### config.mk
export PLATFORM = ihp-sg13g2
export DESIGN_NAME = beep_sequencer
export DESIGN_NICKNAME = d
export VERILOG_FILES = /design/src/rtl/beep_sequencer_pkg.sv /design/src/rtl/beep_sequencer_phase_timer.sv /design/src/rtl/beep_sequencer.sv
export SDC_FILE = /design/constraint.sdc
export NUM_CORES = 1
export LEC_CHECK = 0
export BUFFER_PORTS_ARGS = -buffer_cell sg13g2_buf_2
export CORE_AREA = 30 30 93 96
export CTS_BUF_LIST = sg13g2_buf_16
export CTS_CLUSTER_DIAMETER = 30
export DETAILED_ROUTE_END_ITERATION = 6
export DIE_AREA = 0 0 123 126
export GPL_TIMING_DRIVEN = 1
export PLACE_DENSITY = 0.78
export SETUP_SLACK_MARGIN = 0.05
export SYNTH_ARGS = -nofsm -noshare
export SYNTH_HDL_FRONTEND = slang
export SYNTH_SLANG_ARGS = --single-unit
### constraint.sdc
create_clock -name clk -period 2.8 [get_ports clk]
set_input_delay 0.28 -clock clk [delete_from_list [all_inputs] [get_ports clk]]
set_output_delay 0.28 -clock clk [all_outputs]
set_load 0.02 [all_outputs]
### src/rtl/beep_sequencer_pkg.sv
// Shared definitions for the beep sequencer: state encoding, counter width
// and the hour-to-beep-count mapping used by the hourly chime.
package beep_sequencer_pkg;

  localparam int CNT_W = 8;

  // Chime count used for midnight/noon and any out-of-range hour value
  localparam logic [CNT_W-1:0] HOUR_MAP = CNT_W'(12);

  typedef enum logic [1:0] {
    ST_IDLE = 2'd0,
    ST_ON   = 2'd1,
    ST_OFF  = 2'd2
  } state_t;

  // Hour 0 and hours above 12 chime twelve times; 1..12 chime their own value
  function automatic logic [CNT_W-1:0] map_hour(input logic [3:0] h);
    if (h == 4'd0 || h > 4'd12) return HOUR_MAP;
    return CNT_W'(h);
  endfunction

endpackage

### src/rtl/beep_sequencer_phase_timer.sv
// beep_phase_timer: counts tick strobes within one on/off phase.
// o_tc flags the tick that completes the phase (count reaches i_terminal).
// i_clear has priority over a tick in the same cycle, so a tick arriving in
// the cycle the phase changes is not carried into the next phase.
module beep_phase_timer
  import beep_sequencer_pkg::*;
(
  input  logic             clk,
  input  logic             rst,
  input  logic             i_clear,
  input  logic             i_tick,
  input  logic [CNT_W-1:0] i_terminal,
  output logic             o_tc
);

  logic [CNT_W-1:0] r_cnt;

  // Terminal tick: this tick brings the phase count up to i_terminal
  assign o_tc = i_tick && (r_cnt >= (i_terminal - CNT_W'(1)));

  // Tick counter, cleared on phase change, saturating instead of wrapping
  always_ff @(posedge clk) begin
    if (rst || i_clear) begin
      r_cnt <= '0;
    end else if (i_tick && (r_cnt != {CNT_W{1'b1}})) begin
      r_cnt <= r_cnt + CNT_W'(1);
    end
  end

endmodule

### src/rtl/beep_sequencer.sv
// beep_sequencer: drives a beep controller with hourly chime and alarm
// patterns made of alternating on/off phases timed by tick strobes.
// Optional build macro BEEP_SEQUENCER_QUIET_EN adds input 'quiet' which
// suppresses new chimes (alarms still run).
module beep_sequencer
  import beep_sequencer_pkg::*;
#(
  parameter int ON_TICKS    = 4,
  parameter int OFF_TICKS   = 4,
  parameter int ALARM_BEEPS = 60
) (
  input  logic       clk,
  input  logic       rst,
  input  logic       tick,
  input  logic       chime_trig,
  input  logic [3:0] hour,
  input  logic       alarm_trig,
  input  logic       stop,
`ifdef BEEP_SEQUENCER_QUIET_EN
  input  logic       quiet,
`endif
  output logic       beep,
  output logic       beep_enabled,
  output logic       busy,
  output logic       alarm_active
);

  localparam logic [CNT_W-1:0] ON_T    = CNT_W'(ON_TICKS);
  localparam logic [CNT_W-1:0] OFF_T   = CNT_W'(OFF_TICKS);
  localparam logic [CNT_W-1:0] ALARM_N = CNT_W'(ALARM_BEEPS);

  state_t           r_state;
  logic [CNT_W-1:0] r_remaining;
  logic             r_beep;
  logic             r_beep_en;
  logic             r_busy;
  logic             r_alarm;

  logic             w_chime_req;
  logic             w_alarm_go;
  logic             w_chime_go;
  logic             w_tc;
  logic             w_phase_done;
  logic             w_clear;
  logic [CNT_W-1:0] w_terminal;

`ifdef BEEP_SEQUENCER_QUIET_EN
  assign w_chime_req = chime_trig && !quiet;
`else
  assign w_chime_req = chime_trig;
`endif

  // An alarm starts from idle or pre-empts a chime; a running alarm is not restarted
  assign w_alarm_go   = alarm_trig && !r_alarm;
  assign w_chime_go   = w_chime_req && (r_state == ST_IDLE);
  assign w_phase_done = w_tc && (r_state != ST_IDLE);

  // Every path that changes state also restarts the phase count
  assign w_clear    = stop || (r_state == ST_IDLE) || w_alarm_go || w_phase_done;
  assign w_terminal = (r_state == ST_OFF) ? OFF_T : ON_T;

  beep_phase_timer u_timer (
    .clk        (clk),
    .rst        (rst),
    .i_clear    (w_clear),
    .i_tick     (tick),
    .i_terminal (w_terminal),
    .o_tc       (w_tc)
  );

  // Pattern FSM with registered outputs; priority rst > stop > alarm > chime > phase end
  always_ff @(posedge clk) begin
    if (rst) begin
      r_state     <= ST_IDLE;
      r_remaining <= '0;
      r_beep      <= 1'b0;
      r_beep_en   <= 1'b0;
      r_busy      <= 1'b0;
      r_alarm     <= 1'b0;
    end else begin
      r_beep <= 1'b0;
      if (stop) begin
        r_state     <= ST_IDLE;
        r_remaining <= '0;
        r_beep_en   <= 1'b0;
        r_busy      <= 1'b0;
        r_alarm     <= 1'b0;
      end else if (w_alarm_go) begin
        r_state     <= ST_ON;
        r_remaining <= ALARM_N;
        r_beep      <= 1'b1;
        r_beep_en   <= 1'b1;
        r_busy      <= 1'b1;
        r_alarm     <= 1'b1;
      end else if (w_chime_go) begin
        r_state     <= ST_ON;
        r_remaining <= map_hour(hour);
        r_beep      <= 1'b1;
        r_beep_en   <= 1'b1;
        r_busy      <= 1'b1;
      end else if (w_phase_done) begin
        case (r_state)
          ST_ON: begin
            r_state   <= ST_OFF;
            r_beep_en <= 1'b0;
            if (r_remaining != '0) begin
              r_remaining <= r_remaining - CNT_W'(1);
            end
          end
          ST_OFF: begin
            if (r_remaining != '0) begin
              r_state   <= ST_ON;
              r_beep    <= 1'b1;
              r_beep_en <= 1'b1;
            end else begin
              r_state <= ST_IDLE;
              r_busy  <= 1'b0;
              r_alarm <= 1'b0;
            end
          end
          default: begin
            r_state <= ST_IDLE;
            r_busy  <= 1'b0;
            r_alarm <= 1'b0;
          end
        endcase
      end
    end
  end

  assign beep         = r_beep;
  assign beep_enabled = r_beep_en;
  assign busy         = r_busy;
  assign alarm_active = r_alarm;

endmodule

### ihp-sg13g2_excerpts/config.mk
# Some lines of ihp-sg13g2/config.mk
# The design's config.mk overrides what is set with ?=.
export DONT_USE_CELLS += \
sg13g2_lgcp_1 \
sg13g2_sighold \
sg13g2_slgcp_1 \
sg13g2_dfrbp_2
export IO_PLACER_V ?= Metal2
export IO_PLACER_H ?= Metal3
export CORE_MARGIN ?= 17.5
export PLACE_DENSITY ?= 0.65
export MIN_ROUTING_LAYER    ?= Metal2
export MAX_ROUTING_LAYER    ?= Metal5
### ihp-sg13g2_excerpts/tech.lef
# Some lines of ihp-sg13g2/lef/sg13g2_tech.lef
LAYER Metal2
  TYPE ROUTING ;
  DIRECTION VERTICAL ;
  PITCH 0.48 ;
  WIDTH 0.20 ;
END Metal2
LAYER Metal3
  TYPE ROUTING ;
  DIRECTION HORIZONTAL ;
  PITCH 0.42 ;
  WIDTH 0.20 ;
END Metal3
LAYER Metal4
  TYPE ROUTING ;
  DIRECTION VERTICAL ;
  PITCH 0.48 ;
  WIDTH 0.20 ;
END Metal4
LAYER Metal5
  TYPE ROUTING ;
  DIRECTION HORIZONTAL ;
  PITCH 0.42 ;
  WIDTH 0.20 ;
END Metal5
# Some lines of ihp-sg13g2/lef/sg13g2_stdcell.lef
SITE CoreSite
  CLASS CORE ;
  SIZE 0.48 BY 3.78 ;
END CoreSite
### ihp-sg13g2_excerpts/setRC.tcl
# Some lines of ihp-sg13g2/setRC.tcl
# Resistance in kohm and capacitance in pF, per um of wire. Final timing uses extracted values instead.
set_layer_rc -layer Metal2 -resistance 2.53519E-03 -capacitance 1.69121E-04
set_layer_rc -layer Metal3 -resistance 1.54329E-03 -capacitance 1.82832E-04
set_layer_rc -layer Metal4 -resistance 6.31424E-04 -capacitance 1.66454E-04
set_layer_rc -layer Metal5 -resistance 6.84051E-04 -capacitance 8.57431E-05
set_wire_rc -signal -resistance 2.07259E-03 -capacitance 1.73072E-04
set_wire_rc -clock -resistance 2.48603E-03 -capacitance 1.44812E-04
### ihp-sg13g2_excerpts/cells.lib
/* Parts of the Liberty data used for synthesis and timing (excerpt, values as in the source).
   Cells: for some kinds of gate, the type with the most total area after synthesis of run 1. It
   also covers part of the worst setup path after synthesis of run 1. Delay tables are given for
   some arcs of that path. The other tables are samples, cut to their first index points. Other
   cells, attributes and tables are omitted. */
/* ihp-sg13g2/lib/sg13g2_stdcell_typ_1p20V_25C.lib */
library (sg13g2_stdcell_typ_1p20V_25C) {
  delay_model : table_lookup;
  capacitive_load_unit (1,pf);
  leakage_power_unit : "1pW";
  time_unit : "1ns";
  voltage_unit : "1V";
  input_threshold_pct_fall : 50;
  input_threshold_pct_rise : 50;
  nom_temperature : 25;
  nom_voltage : 1.2;
  output_threshold_pct_fall : 50;
  output_threshold_pct_rise : 50;
  slew_lower_threshold_pct_fall : 20;
  slew_lower_threshold_pct_rise : 20;
  slew_upper_threshold_pct_fall : 80;
  slew_upper_threshold_pct_rise : 80;
  operating_conditions (sg13g2_stdcell_typ_1p20V_25C) {
    process : 1;
    temperature : 25;
    voltage : 1.2;
  }
  lu_table_template (TIMING_DELAY_7x7ds1) {
    variable_1 : input_net_transition;
    variable_2 : total_output_net_capacitance;
  }
  power_lut_template (passive_POWER_7x1ds1) {
    variable_1 : input_transition_time;
  }
  cell (sg13g2_a21oi_1) {
    area : 9.072;
    cell_leakage_power : 114.477;
    pin (Y) {
      direction : "output";
      function : "!((A1*A2)+B1)";
    }
    pin (A1) {
      direction : "input";
      capacitance : 0.00301392;
    }
    pin (A2) {
      direction : "input";
      capacitance : 0.00304949;
    }
    pin (B1) {
      direction : "input";
      capacitance : 0.00287829;
    }
  }
  cell (sg13g2_and3_1) {
    area : 12.7008;
    pin (X) {
      direction : "output";
      function : "(A*B*C)";
      timing () {
        related_pin : "C";
        timing_sense : positive_unate;
        timing_type : combinational;
        cell_rise (TIMING_DELAY_7x7ds1) {
          index_1 ("0.0186, 0.0966, 0.174, 0.3294, 0.6408, 1.263, 2.5074");
          index_2 ("0.001, 0.0234, 0.039, 0.0648, 0.108, 0.18, 0.3");
          values ( \
            "0.102966, 0.178324, 0.22243, 0.294124, 0.413739, 0.612853, 0.944214", \
            "0.132, 0.208011, 0.252019, 0.323793, 0.443281, 0.642261, 0.973695", \
            "0.152779, 0.230248, 0.274508, 0.346346, 0.466001, 0.665074, 0.997022", \
            "0.18448, 0.264937, 0.309197, 0.381143, 0.500783, 0.699853, 1.03113", \
            "0.230182, 0.31692, 0.361601, 0.433694, 0.553215, 0.752401, 1.08406", \
            "0.288852, 0.39, 0.4359, 0.508476, 0.62829, 0.827051, 1.15799", \
            "0.366046, 0.489932, 0.541633, 0.617824, 0.73948, 0.938305, 1.27002" \
          );
        }
      }
    }
    pin (A) {
      direction : "input";
      capacitance : 0.00253572;
    }
    pin (B) {
      direction : "input";
      capacitance : 0.00251441;
    }
    pin (C) {
      direction : "input";
      capacitance : 0.00252248;
    }
  }
  cell (sg13g2_dfrbpq_1) {
    area : 48.9888;
    cell_leakage_power : 510.516;
    pin (Q) {
      direction : "output";
      function : "IQ";
      timing () {
        related_pin : "CLK";
        timing_sense : non_unate;
        timing_type : rising_edge;
        cell_fall (TIMING_DELAY_7x7ds1) {
          index_1 ("0.0186, 0.0966, 0.174, 0.3294, 0.6408, 1.263, 2.5074");
          index_2 ("0.001, 0.0234, 0.039, 0.0648, 0.108, 0.18, 0.3");
          values ( \
            "0.154285, 0.209118, 0.243731, 0.300859, 0.396453, 0.555453, 0.820278", \
            "0.191894, 0.246853, 0.281603, 0.338701, 0.434144, 0.593605, 0.857955", \
            "0.217177, 0.272107, 0.306819, 0.363899, 0.459339, 0.618299, 0.883161", \
            "0.253708, 0.308658, 0.343414, 0.400468, 0.495945, 0.654813, 0.919667", \
            "0.304544, 0.359502, 0.394272, 0.451322, 0.546755, 0.705678, 0.97054", \
            "0.373717, 0.428682, 0.463415, 0.520528, 0.615938, 0.774976, 1.03977", \
            "0.460282, 0.51517, 0.549932, 0.607023, 0.702482, 0.861511, 1.12629" \
          );
        }
      }
    }
    pin (CLK) {
      direction : "input";
      capacitance : 0.00276968;
      internal_power () {
        rise_power (passive_POWER_7x1ds1) {
          index_1 ("0.0186, 0.0966");
          values ( \
            "0.0110468, 0.0106605" \
          );
        }
      }
    }
    pin (D) {
      direction : "input";
      capacitance : 0.00141962;
    }
    pin (RESET_B) {
      direction : "input";
      capacitance : 0.00508666;
    }
    ff (IQ,IQN) {
      clear : "RESET_B'";
      clocked_on : "CLK";
      next_state : "D";
    }
  }
  cell (sg13g2_nand4_1) {
    area : 10.8864;
    cell_leakage_power : 91.5718;
    pin (Y) {
      direction : "output";
      function : "!(A*B*C*D)";
    }
    pin (A) {
      direction : "input";
      capacitance : 0.00287103;
    }
    pin (B) {
      direction : "input";
      capacitance : 0.00301034;
    }
    pin (C) {
      direction : "input";
      capacitance : 0.00302907;
    }
    pin (D) {
      direction : "input";
      capacitance : 0.00299934;
    }
  }
  cell (sg13g2_nor2_1) {
    area : 7.2576;
    cell_leakage_power : 82.9235;
    pin (Y) {
      direction : "output";
      function : "!(A+B)";
    }
    pin (A) {
      direction : "input";
      capacitance : 0.00304068;
    }
    pin (B) {
      direction : "input";
      capacitance : 0.00291906;
    }
  }
  cell (sg13g2_nor2b_2) {
    area : 12.7008;
    pin (Y) {
      direction : "output";
      function : "!(A+!B_N)";
      timing () {
        related_pin : "B_N";
        timing_sense : positive_unate;
        timing_type : combinational;
        cell_rise (TIMING_DELAY_7x7ds1) {
          index_1 ("0.0186, 0.0966, 0.174, 0.3294, 0.6408, 1.263, 2.5074");
          index_2 ("0.001, 0.0468, 0.078, 0.1296, 0.216, 0.36, 0.6");
          values ( \
            "0.0785573, 0.213982, 0.30378, 0.452294, 0.700361, 1.11411, 1.80351", \
            "0.116584, 0.252127, 0.34221, 0.490906, 0.739416, 1.15316, 1.84362", \
            "0.14183, 0.278166, 0.368214, 0.51686, 0.765546, 1.17908, 1.86885", \
            "0.178896, 0.316831, 0.406917, 0.555457, 0.803968, 1.21797, 1.90772", \
            "0.230183, 0.372619, 0.462722, 0.611102, 0.859727, 1.27363, 1.96328", \
            "0.299348, 0.451771, 0.541562, 0.690273, 0.938432, 1.35275, 2.04218", \
            "0.39223, 0.563752, 0.653312, 0.801278, 1.05065, 1.46385, 2.15312" \
          );
        }
      }
    }
    pin (A) {
      direction : "input";
      capacitance : 0.00567165;
    }
    pin (B_N) {
      direction : "input";
      capacitance : 0.00268047;
    }
  }
  cell (sg13g2_o21ai_1) {
    area : 9.072;
    cell_leakage_power : 126.64;
    pin (Y) {
      direction : "output";
      function : "!((A1+A2)*B1)";
    }
    pin (A1) {
      direction : "input";
      capacitance : 0.00337155;
    }
    pin (A2) {
      direction : "input";
      capacitance : 0.0033406;
    }
    pin (B1) {
      direction : "input";
      capacitance : 0.00320963;
    }
  }
}
# The excerpt's cells in the synthesized netlist of run 1
# synth_cells_by_type
lib_cell	count	area_um2
dfrbpq_1	22	1077.8
a21oi_1	16	145.2
nor2_1	16	116.1
nand4_1	8	87.1
o21ai_1	6	54.4
and3_1	4	50.8
nor2b_2	1	12.7
other types (22)	63	609.6
all cells	136	2153.7

# Worst setup path after synthesis of run 1, arc by arc
# Ideal clock, no wire load.
# synth_launch
kind	register to register
launch_clk_at_ns	0.0000
# synth_arcs
lib_cell	pins	edges	in_slew_ns	fanout	load_pF	arc_delay_ns
dfrbpq_1	CLK to Q	rise to fall	0.0000	4	0.0167	0.1838
nor4_2	B to Y	fall to rise	0.0596	5	0.0145	0.2011
nor2b_2	B_N to Y	rise to rise	0.1834	2	0.0060	0.1590
nand4_1	B to Y	rise to fall	0.0488	2	0.0078	0.1364
mux2_1	S to X	fall to rise	0.1244	1	0.0026	0.1612
and3_1	C to X	rise to rise	0.0319	1	0.0014	0.1093
# synth_capture
arrival_time_ns	0.9508
required_time_ns	2.6815
slack_ns	1.7307

==> results of run 1 <==
## synth_stat cells, drive strengths merged
library cell   n  share of area (%)
a21oi         16                6.7
or2            2               0.84
inv            5                1.3
nand2          9                3.0
buf            5                2.1
tiehi          1               0.34
and3           4                2.4
nand3b         1               0.59
nand4          8                4.0
or3            1               0.67
nor2          16                5.4
nor3           9                3.8
dfrbpq        22                 50
or4            1               0.67
o21ai          6                2.5
nand3          9                3.8
a21o           2                1.2
and4           1               0.67
nand2b         1               0.42
and2           5                2.1
mux2           1               0.84
nor4           3                2.0
a221oi         2                1.3
xor2           2                1.3
nor2b          4                1.9
## layout by cell type, fill, tap and decap left out, drive strengths merged, types with 2 or more instances in the layout
cell type	synthesis	layout
dfrbpq	22	22
tiehi	1	22
and2	5	5
and3	4	4
nand2	9	9
nor2	16	16
or2	2	2
a21oi	16	16
xor2	2	2
nand4	8	8
nor2b	4	4
o21ai	6	6
a21o	2	2
buf	5	20
a221oi	2	2
nor4	3	3
nor3	9	9
inv	5	7
nand3	9	9
## state kept, by name, indices dropped and copies added, names as in the netlist
signal and cells:
beep 1, r_state 2, alarm_active 1, r_remaining 8
beep_enabled 1, u_timer.r_cnt 8, busy 1
## power by group
group	total (mW)	internal [mW]	switching, mW
Sequential	0.440	0.436	0.00422
Combinational	0.0465	0.0170	0.0294
Clock	0.362	0.262	0.100
## kinds of logic after synthesis
kind of cell	count (synthesis)	share of synthesized area, %
flops	22	50.0
simple gates	74	32.3
mux	1	0.842
other cells	1	0.337
compound gates	26	11.8
xor+xnor	2	1.35
buf+inv	10	3.37
## routing by layer
metal   share of wire (%)  track usage [%]
Metal2                 52             8.57
Metal3                 47             6.01
Metal4                1.3                0
Metal5                  0                0
## per-stage QoR
stage	utilization [%]	instances	area, um2	hold slack [ps]
after global placement	59.7	167	2390	283
final	65.6	174	2630	304
after global routing	65.6	174	2630	333
after floorplan	-	157	2310	267
after detailed placement	59.7	167	2390	297
after CTS	65.6	174	2630	303
## layout make-up
| cell class | count | share of cell area (%) |
|---|---|---|
| clock buffer | 5 | 8.62 |
| clock inverter | 2 | 0.414 |
| inverter | 5 | 1.03 |
| multi-input combinational | 103 | 37.9 |
| sequential | 22 | 41.0 |
| tie | 22 | 6.07 |
| timing repair buffer | 15 | 5.03 |
## critical path: cells and delay by family (launching register included)
family | cells | cell delay, ps
and+or+nand+nor | 4 | 790
DFF | 1 | 200
AOI/OAI and AO/OA | 1 | 130
## final timing paths
path	start	to	slack, ps	depth (start not counted)
hold / removal	u_timer.r_cnt[7]	u_timer.r_cnt[7]	300	2
setup / recovery	u_timer.r_cnt[4]	u_timer.r_cnt[2]	1540	5
hold reg to reg	u_timer.r_cnt[7]	u_timer.r_cnt[7]	300	2
setup reg to reg	u_timer.r_cnt[4]	u_timer.r_cnt[2]	1540	5
==> metrics.log, run 1 <==
[metrics] number of CTS-inserted buffers: 5
[metrics] Remaining DRCs: 0
[metrics] Reg area: 1080 um2
[metrics] status: finished clean
[metrics] Slew Limit Fails: 0
[metrics] source-to-sink clock delay at the later pin of the worst-skew pair: 130 ps
[metrics] Critical Path RT: 2790 ps
[metrics] routed len/inst: 22.4 um
[metrics] number of primary I/O pins: 14
[metrics] clock-pin slew of the registers on the worst-case setup and hold paths: 20 ps
[metrics] number of gates resized after cts: 0
[metrics] vias in the first global route: 1049
[metrics] proportion of synthesized chip area in sequential cells: 50.0%
[metrics] fraction of layout cells with a size suffix above 1: 12.1%
[metrics] gpl congestion: 0.497
[metrics] Metal2 Wirelength: 2030 um
[metrics] total negative setup slack: 0 ps
[metrics] estimated wirelength of the detail-placed design: 3000 um
[metrics] mean instance size in the synthesized netlist: 15.8 um2
[metrics] Crit Path Category: reg -> reg
[metrics] crit path time final: 1260 ps
[metrics] Final Setup Violations: 0
[metrics] quantity of I/O buffers inserted on ports: 13
[metrics] endpoint class of the critical path: flip-flop
[metrics] IR Drop Worst-Case VDD: 1.78 mV
[metrics] Ys Warns: 1
[metrics] cells after synthesis: 136
[metrics] combined area of all synthesized cells: 2150 um2
[metrics] die span in y: 126 um
[metrics] worst setup slack after layout: 1540 ps
[metrics] leakage: 99.6 nW
[metrics] highest cell delay on the worst timing path: 300 ps
[metrics] Synth Register Bits: 22
[metrics] CTS Hold Buffers Added: 0
[metrics] Tightest Hold Check Type: reg -> reg
[metrics] Initial Utilization: 53.7%
[metrics] remaining antenna violation count: 0
[metrics] global-route wire length before repair: 6240 um
[metrics] number of different library cells in the post-synthesis netlist: 29
[metrics] drt via density: 6.01
[metrics] total length of routed Metal3 wires: 1820 um
[metrics] power per unit of standard cell area: 323 nW/um2
[metrics] type of origin of the critical path: flip-flop
[metrics] sink count of the clock tree: 22
[metrics] CP max stage cell: sg13g2_nand3b_1
[metrics] pins over their fanout limit: 0
[metrics] maximum clock rate: 793 MHz
[metrics] Hold Fails Final Rpt: 0
[metrics] Core Footprint: 4010 um2
[metrics] fill count: 213
[metrics] buffers inserted during post-CTS setup optimization: 0
[metrics] Worst Path Max Fanout: 8
[metrics] CTS tree: done
[metrics] cell breakdown of the critical path: nor4_1, nand3_1, nand2_1, nand3b_1, a21oi_1
[metrics] setup repair after global routing missed its margin: no
[metrics] worst slew margin relative to its limit: 86.9%
[metrics] WL Metal4: 51 um
[metrics] fin crit share: 45.0%
[metrics] worst slack at placement: 1450 ps
[metrics] worst clock skew: 1.67 ps
[metrics] # rows: 17
[metrics] via count of the routed design: 1045
[metrics] multi-input combinational cell area: 996 um2
[metrics] number of antenna violations at the first check in global routing: 0
[metrics] die outline area: 15500 um2
[metrics] pin slew with the least headroom to its limit: 327 ps
[metrics] diode count: 0
[metrics] area added between synthesis and finish: 22.2%
[metrics] root buffer cell: sg13g2_buf_16
[metrics] number of nets at the end of the flow: 184
[metrics] DR pass1 iterations: 4
[metrics] Detailed Route Iter0 Violations: 48
[metrics] max-cap violation count: 0
[metrics] Max Buffers Root-to-Sink: 2
[metrics] H-tree lvl count: 2
[metrics] data arrival time of the worst path: 1250 ps
[metrics] overflow left after global routing: 0
[metrics] Total Routed Length: 3890 um
[metrics] die width: 123 um
[metrics] number of well taps: 0
[metrics] largest net degree at the start of global routing: 9
[metrics] total design power: 0.849 mW
[metrics] overall global routing resource usage: 3.57%
No activity file was read; power rests on OpenSTA's default activity.
==> run 2, diff against run 1 <==
- clock period: 2.8 -> 1.3 ns (I/O delays scaled with it)
==> metrics.log, run 2 (synthesis results as in run 1) <==
[metrics] status: finished clean (unchanged)
[metrics] sink count of the clock tree: 22 (unchanged)
[metrics] routed len/inst: 20.5 um (was 22.4 um)
[metrics] type of origin of the critical path: flip-flop (unchanged)
[metrics] Crit Path Category: reg -> reg (unchanged)
[metrics] die span in y: 126 um (unchanged)
[metrics] Remaining DRCs: 0 (unchanged)
[metrics] overall global routing resource usage: 3.25% (was 3.57%)
[metrics] clock-pin slew of the registers on the worst-case setup and hold paths: 20 ps (about the same)
[metrics] quantity of I/O buffers inserted on ports: 13 (unchanged)
[metrics] multi-input combinational cell area: 996 um2 (unchanged)
[metrics] total negative setup slack: 0 ps (unchanged)
[metrics] total design power: 1.82 mW (was 0.849 mW)
[metrics] number of antenna violations at the first check in global routing: 0 (unchanged)
[metrics] Initial Utilization: 53.7% (unchanged)
[metrics] leakage: 100 nW (was 99.6 nW)
[metrics] setup repair after global routing missed its margin: no (unchanged)
[metrics] maximum clock rate: 890 MHz (was 793 MHz)
[metrics] number of CTS-inserted buffers: 5 (unchanged)
[metrics] Slew Limit Fails: 0 (unchanged)
[metrics] Reg area: 1080 um2 (unchanged)
[metrics] die outline area: 15500 um2 (unchanged)
[metrics] H-tree lvl count: 2 (unchanged)
[metrics] IR Drop Worst-Case VDD: 9.27 mV (was 1.78 mV)
[metrics] Detailed Route Iter0 Violations: 75 (was 48)
[metrics] gpl congestion: 0.504 (was 0.497)
[metrics] most used cells in the layout excluding fill and tap cells: sg13g2_dfrbpq_1 (22), sg13g2_tiehi (22), sg13g2_nor2_1 (16), sg13g2_a21oi_1 (16), sg13g2_buf_2 (14) (was sg13g2_dfrbpq_1 (22), sg13g2_tiehi (22), sg13g2_nor2_1 (16), sg13g2_a21oi_1 (16), sg13g2_buf_2 (13))
[metrics] Critical Path RT: 1300 ps (was 2790 ps)
[metrics] estimated wirelength of the detail-placed design: 2850 um (was 3000 um)
[metrics] overflow left after global routing: 0 (unchanged)
[metrics] CTS tree: done (unchanged)
[metrics] fill count: 192 (was 213)
[metrics] fraction of layout cells with a size suffix above 1: 12.9% (was 12.1%)
[metrics] data arrival time of the worst path: 1120 ps (was 1250 ps)
[metrics] pin slew with the least headroom to its limit: 297 ps (was 327 ps)
[metrics] drt via density: 6.10 (was 6.01)
[metrics] area added between synthesis and finish: 23.9% (was 22.2%)
[metrics] Worst Path Max Fanout: 5 (was 8)
[metrics] worst slew margin relative to its limit: 88.1% (was 86.9%)
[metrics] Max Buffers Root-to-Sink: 2 (unchanged)
[metrics] power per unit of standard cell area: 681 nW/um2 (was 323 nW/um2)
[metrics] diode count: 0 (unchanged)
[metrics] largest net degree at the start of global routing: 9 (unchanged)
[metrics] cell area reported after detailed placement: 2410 um2 (was 2390 um2)
[metrics] global-route wire length before repair: 5770 um (was 6240 um)
[metrics] crit path time final: 1120 ps (was 1260 ps)
[metrics] CTS Hold Buffers Added: 0 (unchanged)
[metrics] Non-Filler Cell Area, Final: 2670 um2 (was 2630 um2)
[metrics] remaining antenna violation count: 0 (unchanged)
[metrics] Final Setup Violations: 0 (unchanged)
[metrics] vias in the first global route: 1043 (was 1049)
[metrics] fin crit share: 86.5% (was 45.0%)
[metrics] registers with the most flip-flops: r_remaining x8, u_timer.r_cnt x8, r_state x2 (unchanged)
[metrics] DR pass1 iterations: 4 (unchanged)
[metrics] pins over their fanout limit: 0 (unchanged)
[metrics] Total Routed Length: 3660 um (was 3890 um)
[metrics] Hold Fails Final Rpt: 0 (unchanged)
[metrics] # rows: 17 (unchanged)
[metrics] Tightest Hold Check Type: in -> reg (was reg -> reg)
[metrics] root buffer cell: sg13g2_buf_16 (unchanged)
[metrics] number of well taps: 0 (unchanged)
[metrics] max-cap violation count: 0 (unchanged)
[metrics] worst clock skew: 1.44 ps (was 1.67 ps)
[metrics] setup slack on the worst flop-to-flop path: 180 ps (was 1540 ps)
[metrics] die width: 123 um (unchanged)
[metrics] source-to-sink clock delay at the later pin of the worst-skew pair: 130 ps (about the same)
[metrics] Core Footprint: 4010 um2 (unchanged)
[metrics] number of primary I/O pins: 14 (unchanged)
[metrics] via count of the routed design: 1085 (was 1045)
[metrics] endpoint class of the critical path: flip-flop (unchanged)
[metrics] number of nets at the end of the flow: 188 (was 184)
==> run 2: cell count changes in the layout (fill, tap and decap cells not counted), sizes merged <==
cell  delta
buf      +4
==> run 2: path summary, 6_finish.rpt <==
| check | from | endpoint | cells past startpoint |
|---|---|---|---|
| worst max-delay path | r_remaining[4] | r_remaining[0] | 5 |
| worst min-delay path | hour[0] | r_remaining[0] | 3 |
| worst max register to register | r_remaining[4] | r_remaining[0] | 5 |
| worst min register to register | r_remaining[7] | r_remaining[7] | 2 |
==> run 2: metal layers <==
layer | up-vias | track usage [%] | wire (um)
Metal2 | 485 | 7.83 | 1740
Metal4 | 0 | 0 | 172
Metal3 | 34 | 5.45 | 1750
Metal1 | 566 | - | -
Metal5 | - | 0 | 0
==> run 2: metrics by stage <==
| stage | setup slack, ps | utilization (%) | hold slack (ps) | instances |
|---|---|---|---|---|
| final | 176 | 66.6 | 208 | 178 |
| after global placement | 206 | 60.2 | 284 | 170 |
| after detailed placement | 182 | 60.2 | 284 | 170 |
| after CTS | 174 | 66.2 | 205 | 177 |
| after global routing | 78.4 | 66.6 | 214 | 178 |
| after floorplan | 231 | - | 247 | 157 |
==> run 2: critical path, cell delays in order, from the launching register on <==
cell	delay, ps
sg13g2_dfrbpq_1	200
sg13g2_nor4_1	290
sg13g2_nand2_1	210
sg13g2_nand4_1	110
sg13g2_and2_1	110
sg13g2_a221oi_1	70
==> run 2: layout make-up <==
type	instances	share of cell area [%]
Sequential cell	22	40.4
Multi-Input combinational cell	103	37.3
Clock buffer	5	8.50
Timing Repair Buffer	19	6.39
Tie cell	22	5.98
Inverter	5	1.02
Clock inverter	2	0.408
==> run 2: where the power goes <==
part	internal, mW	switching (mW)	total (mW)
registers	0.938	0.00927	0.947
clock network	0.564	0.207	0.771
logic	0.0385	0.0607	0.0993
total	1.54	0.277	1.82
==> run 2: what timing repair did <==
item / 4_1_cts / 5_1_grt
resized for setup: 0 / 1
setup buffers: 0 / 1
endpoints found under the setup margin: 0 / 9
==> run 3, diff against run 2 <==
- CORE_AREA: 30 30 93 96 -> default
- CORE_MARGIN: default -> 30
- CORE_UTILIZATION: default -> 45
- DIE_AREA: 0 0 123 126 -> default
- PLACE_DENSITY: 0.78 -> 0.65
==> metrics.log, run 3 (synthesis results as in run 1) <==
[metrics] status: finished clean (unchanged)
[metrics] leakage: 138 nW (was 100 nW)
[metrics] worst slew margin relative to its limit: 87.5% (was 88.1%)
[metrics] remaining antenna violation count: 0 (unchanged)
[metrics] Hold Fails Final Rpt: 0 (unchanged)
[metrics] pins over their fanout limit: 0 (unchanged)
[metrics] diode count: 0 (unchanged)
[metrics] WL Metal4: 90 um (was 172 um)
[metrics] Max Buffers Root-to-Sink: 2 (unchanged)
[metrics] root buffer cell: sg13g2_buf_16 (unchanged)
[metrics] area added between synthesis and finish: 23.9% (unchanged)
[metrics] estimated wirelength of the detail-placed design: 3060 um (was 2850 um)
[metrics] CTS Hold Buffers Added: 0 (unchanged)
[metrics] type of origin of the critical path: flip-flop (unchanged)
[metrics] Metal3 Resource Use GR: 4.84% (was 5.45%)
[metrics] launch instance of the worst register-to-register path: u_timer.r_cnt[4] (was r_remaining[4])
[metrics] most used cells in the layout excluding fill and tap cells: sg13g2_dfrbpq_1 (22), sg13g2_tiehi (22), sg13g2_nor2_1 (16), sg13g2_a21oi_1 (16), sg13g2_buf_2 (14) (unchanged)
[metrics] FF-to-FF End: r_remaining[0] (unchanged)
[metrics] number of primary I/O pins: 14 (unchanged)
[metrics] crit path time final: 1140 ps (was 1120 ps)
[metrics] quantity of I/O buffers inserted on ports: 13 (unchanged)
[metrics] net load switching power: 0.290 mW (was 0.277 mW)
[metrics] Tightest Hold Check Type: in -> reg (unchanged)
[metrics] Detailed Route Iter0 Violations: 64 (was 75)
[metrics] drt via density: 5.81 (was 6.10)
[metrics] max-cap violation count: 0 (unchanged)
[metrics] Hold Slack: 205 ps (was 208 ps)
[metrics] final cell utilization of the core: 57.1% (was 66.6%)
[metrics] worst slack at placement: 146 ps (was 182 ps)
[metrics] registers with the most flip-flops: r_remaining x8, u_timer.r_cnt x8, r_state x2 (unchanged)
[metrics] worst clock skew: 1.44 ps (about the same)
[metrics] source-to-sink clock delay at the later pin of the worst-skew pair: 130 ps (about the same)
[metrics] power per unit of standard cell area: 686 nW/um2 (was 681 nW/um2)
[metrics] number of gates resized after cts: 0 (unchanged)
[metrics] depth of the worst hold-timing path: 3 (unchanged)
[metrics] net switching share of the total power: 15.8% (was 15.2%)
[metrics] setup slack on the worst flop-to-flop path: 160 ps (was 180 ps)
[metrics] Total Routed Length: 3860 um (was 3660 um)
[metrics] fraction of layout cells with a size suffix above 1: 12.9% (unchanged)
[metrics] die outline area: 16700 um2 (was 15500 um2)
[metrics] die width: 129 um (was 123 um)
[metrics] layer with the highest usage: Metal2 (unchanged)
[metrics] Non-Filler Cell Area, Final: 2670 um2 (unchanged)
[metrics] largest net degree at the start of global routing: 9 (unchanged)
[metrics] Non-Filler Instances: 178 (unchanged)
[metrics] number of nets at the end of the flow: 188 (unchanged)
[metrics] maximum clock rate: 878 MHz (was 890 MHz)
[metrics] Metal4 global-route usage: 0% (unchanged)
[metrics] total length of routed Metal3 wires: 1380 um (was 1750 um)
[metrics] capture endpoint of the worst hold path: alarm_active (was r_remaining[0])
[metrics] cell area reported after detailed placement: 2420 um2 (was 2410 um2)
[metrics] proportion of power drawn by combinational gates: 5.5% (about the same)
[metrics] Slew Limit Fails: 0 (unchanged)
[metrics] Metal2 Wirelength: 2390 um (was 1740 um)
[metrics] DR pass1 iterations: 4 (unchanged)
[metrics] sink count of the clock tree: 22 (unchanged)
[metrics] worst setup slack after layout: 161 ps (was 176 ps)
[metrics] Internal: 1.54 mW (about the same)
[metrics] CTS tree: done (unchanged)
[metrics] buffers inserted during post-CTS setup optimization: 0 (unchanged)
[metrics] setup repair after global routing missed its margin: no (unchanged)
[metrics] global-route wire length before repair: 6180 um (was 5770 um)
[metrics] part of the power in registers: 51.7% (was 52.1%)
[metrics] cell count after placement: 170 (unchanged)
[metrics] # rows: 18 (was 17)
[metrics] routed len/inst: 21.7 um (was 20.5 um)
[metrics] Critical Path RT: 1290 ps (was 1300 ps)
[metrics] data arrival time of the worst path: 1130 ps (was 1120 ps)
[metrics] overall global routing resource usage: 3.50% (was 3.25%)
[metrics] length in cells of the worst reg-to-reg path: 7 (was 5)
[metrics] fin crit share: 87.6% (was 86.5%)
[metrics] gpl congestion: 0.465 (was 0.504)
[metrics] die span in y: 129 um (was 126 um)
[metrics] overflow left after global routing: 0 (unchanged)
[metrics] Worst Path Max Fanout: 6 (was 5)
[metrics] endpoint class of the critical path: flip-flop (unchanged)
[metrics] part of the power in the clock network: 42.7% (was 42.4%)
[metrics] number of well taps: 0 (unchanged)
[metrics] Initial Utilization: 46.1% (was 53.7%)
[metrics] Metal2 layer usage reported by global route: 9.78% (was 7.83%)
[metrics] hold_sp: alarm_trig (was hour[0])
[metrics] total negative setup slack: 0 ps (unchanged)
[metrics] IR Drop Worst-Case VDD: 4.75 mV (was 9.27 mV)
[metrics] H-tree lvl count: 2 (unchanged)
[metrics] number of antenna violations at the first check in global routing: 0 (unchanged)
[metrics] Remaining DRCs: 0 (unchanged)
[metrics] pin slew with the least headroom to its limit: 313 ps (was 297 ps)
[metrics] number of CTS-inserted buffers: 5 (unchanged)
[metrics] total design power: 1.83 mW (was 1.82 mW)
[metrics] Final Setup Violations: 0 (unchanged)
[metrics] via count of the routed design: 1035 (was 1085)
[metrics] clock-pin slew of the registers on the worst-case setup and hold paths: 20 ps (about the same)
[metrics] vias in the first global route: 1037 (was 1043)
[metrics] Crit Path Category: reg -> reg (unchanged)
[metrics] Core Footprint: 4670 um2 (was 4010 um2)
## run 3: cell counts in the layout (fill, tap and decap cells not counted)
Identical to the previous run, type by type.
## run 3: final cells by class
type,instances,area (um2)
fillers,264,2000
flip-flops and latches,22,1080
multi-input cells,103,996
clock buffers,5,227
repair buffers,19,171
tie cells,22,160
inverters,5,27.2
clock inverters,2,10.9
## run 3: metal layers
layer | part of all wire [%] | up-vias
Metal3 | 36 | 22
Metal4 | 2.3 | 0
Metal1 | - | 563
Metal2 | 62 | 450
Metal5 | 0 | -
## run 3: critical path, cell delays in order, from the launching register on
cell,delay (ps)
sg13g2_dfrbpq_1,200
sg13g2_nor4_1,160
sg13g2_nand3_1,110
sg13g2_buf_4,100
sg13g2_buf_2,100
sg13g2_and2_1,90
sg13g2_a21o_1,120
sg13g2_a221oi_1,120
## run 3: power groups by stage
stage	combinational, mW	clock [mW]	sequential, mW
after floorplan	0.0619	0	0.955
after global placement	0.0981	0	0.953
after detailed placement	0.0993	0	0.953
after CTS	0.0998	0.794	0.947
after global routing	0.112	0.821	0.948
final	0.101	0.782	0.947
## run 3: worst max-delay path by stage
stage | slack [ps] | end | startpoint | cells after the start
after floorplan | 230 | r_remaining[6] | r_remaining[1] | 5
after global placement | 170 | r_remaining[0] | u_timer.r_cnt[4] | 6
after detailed placement | 150 | r_remaining[0] | u_timer.r_cnt[4] | 6
after CTS | 130 | r_remaining[3] | u_timer.r_cnt[4] | 6
after global routing | 50 | r_remaining[1] | r_remaining[4] | 5
final | 160 | r_remaining[0] | u_timer.r_cnt[4] | 7
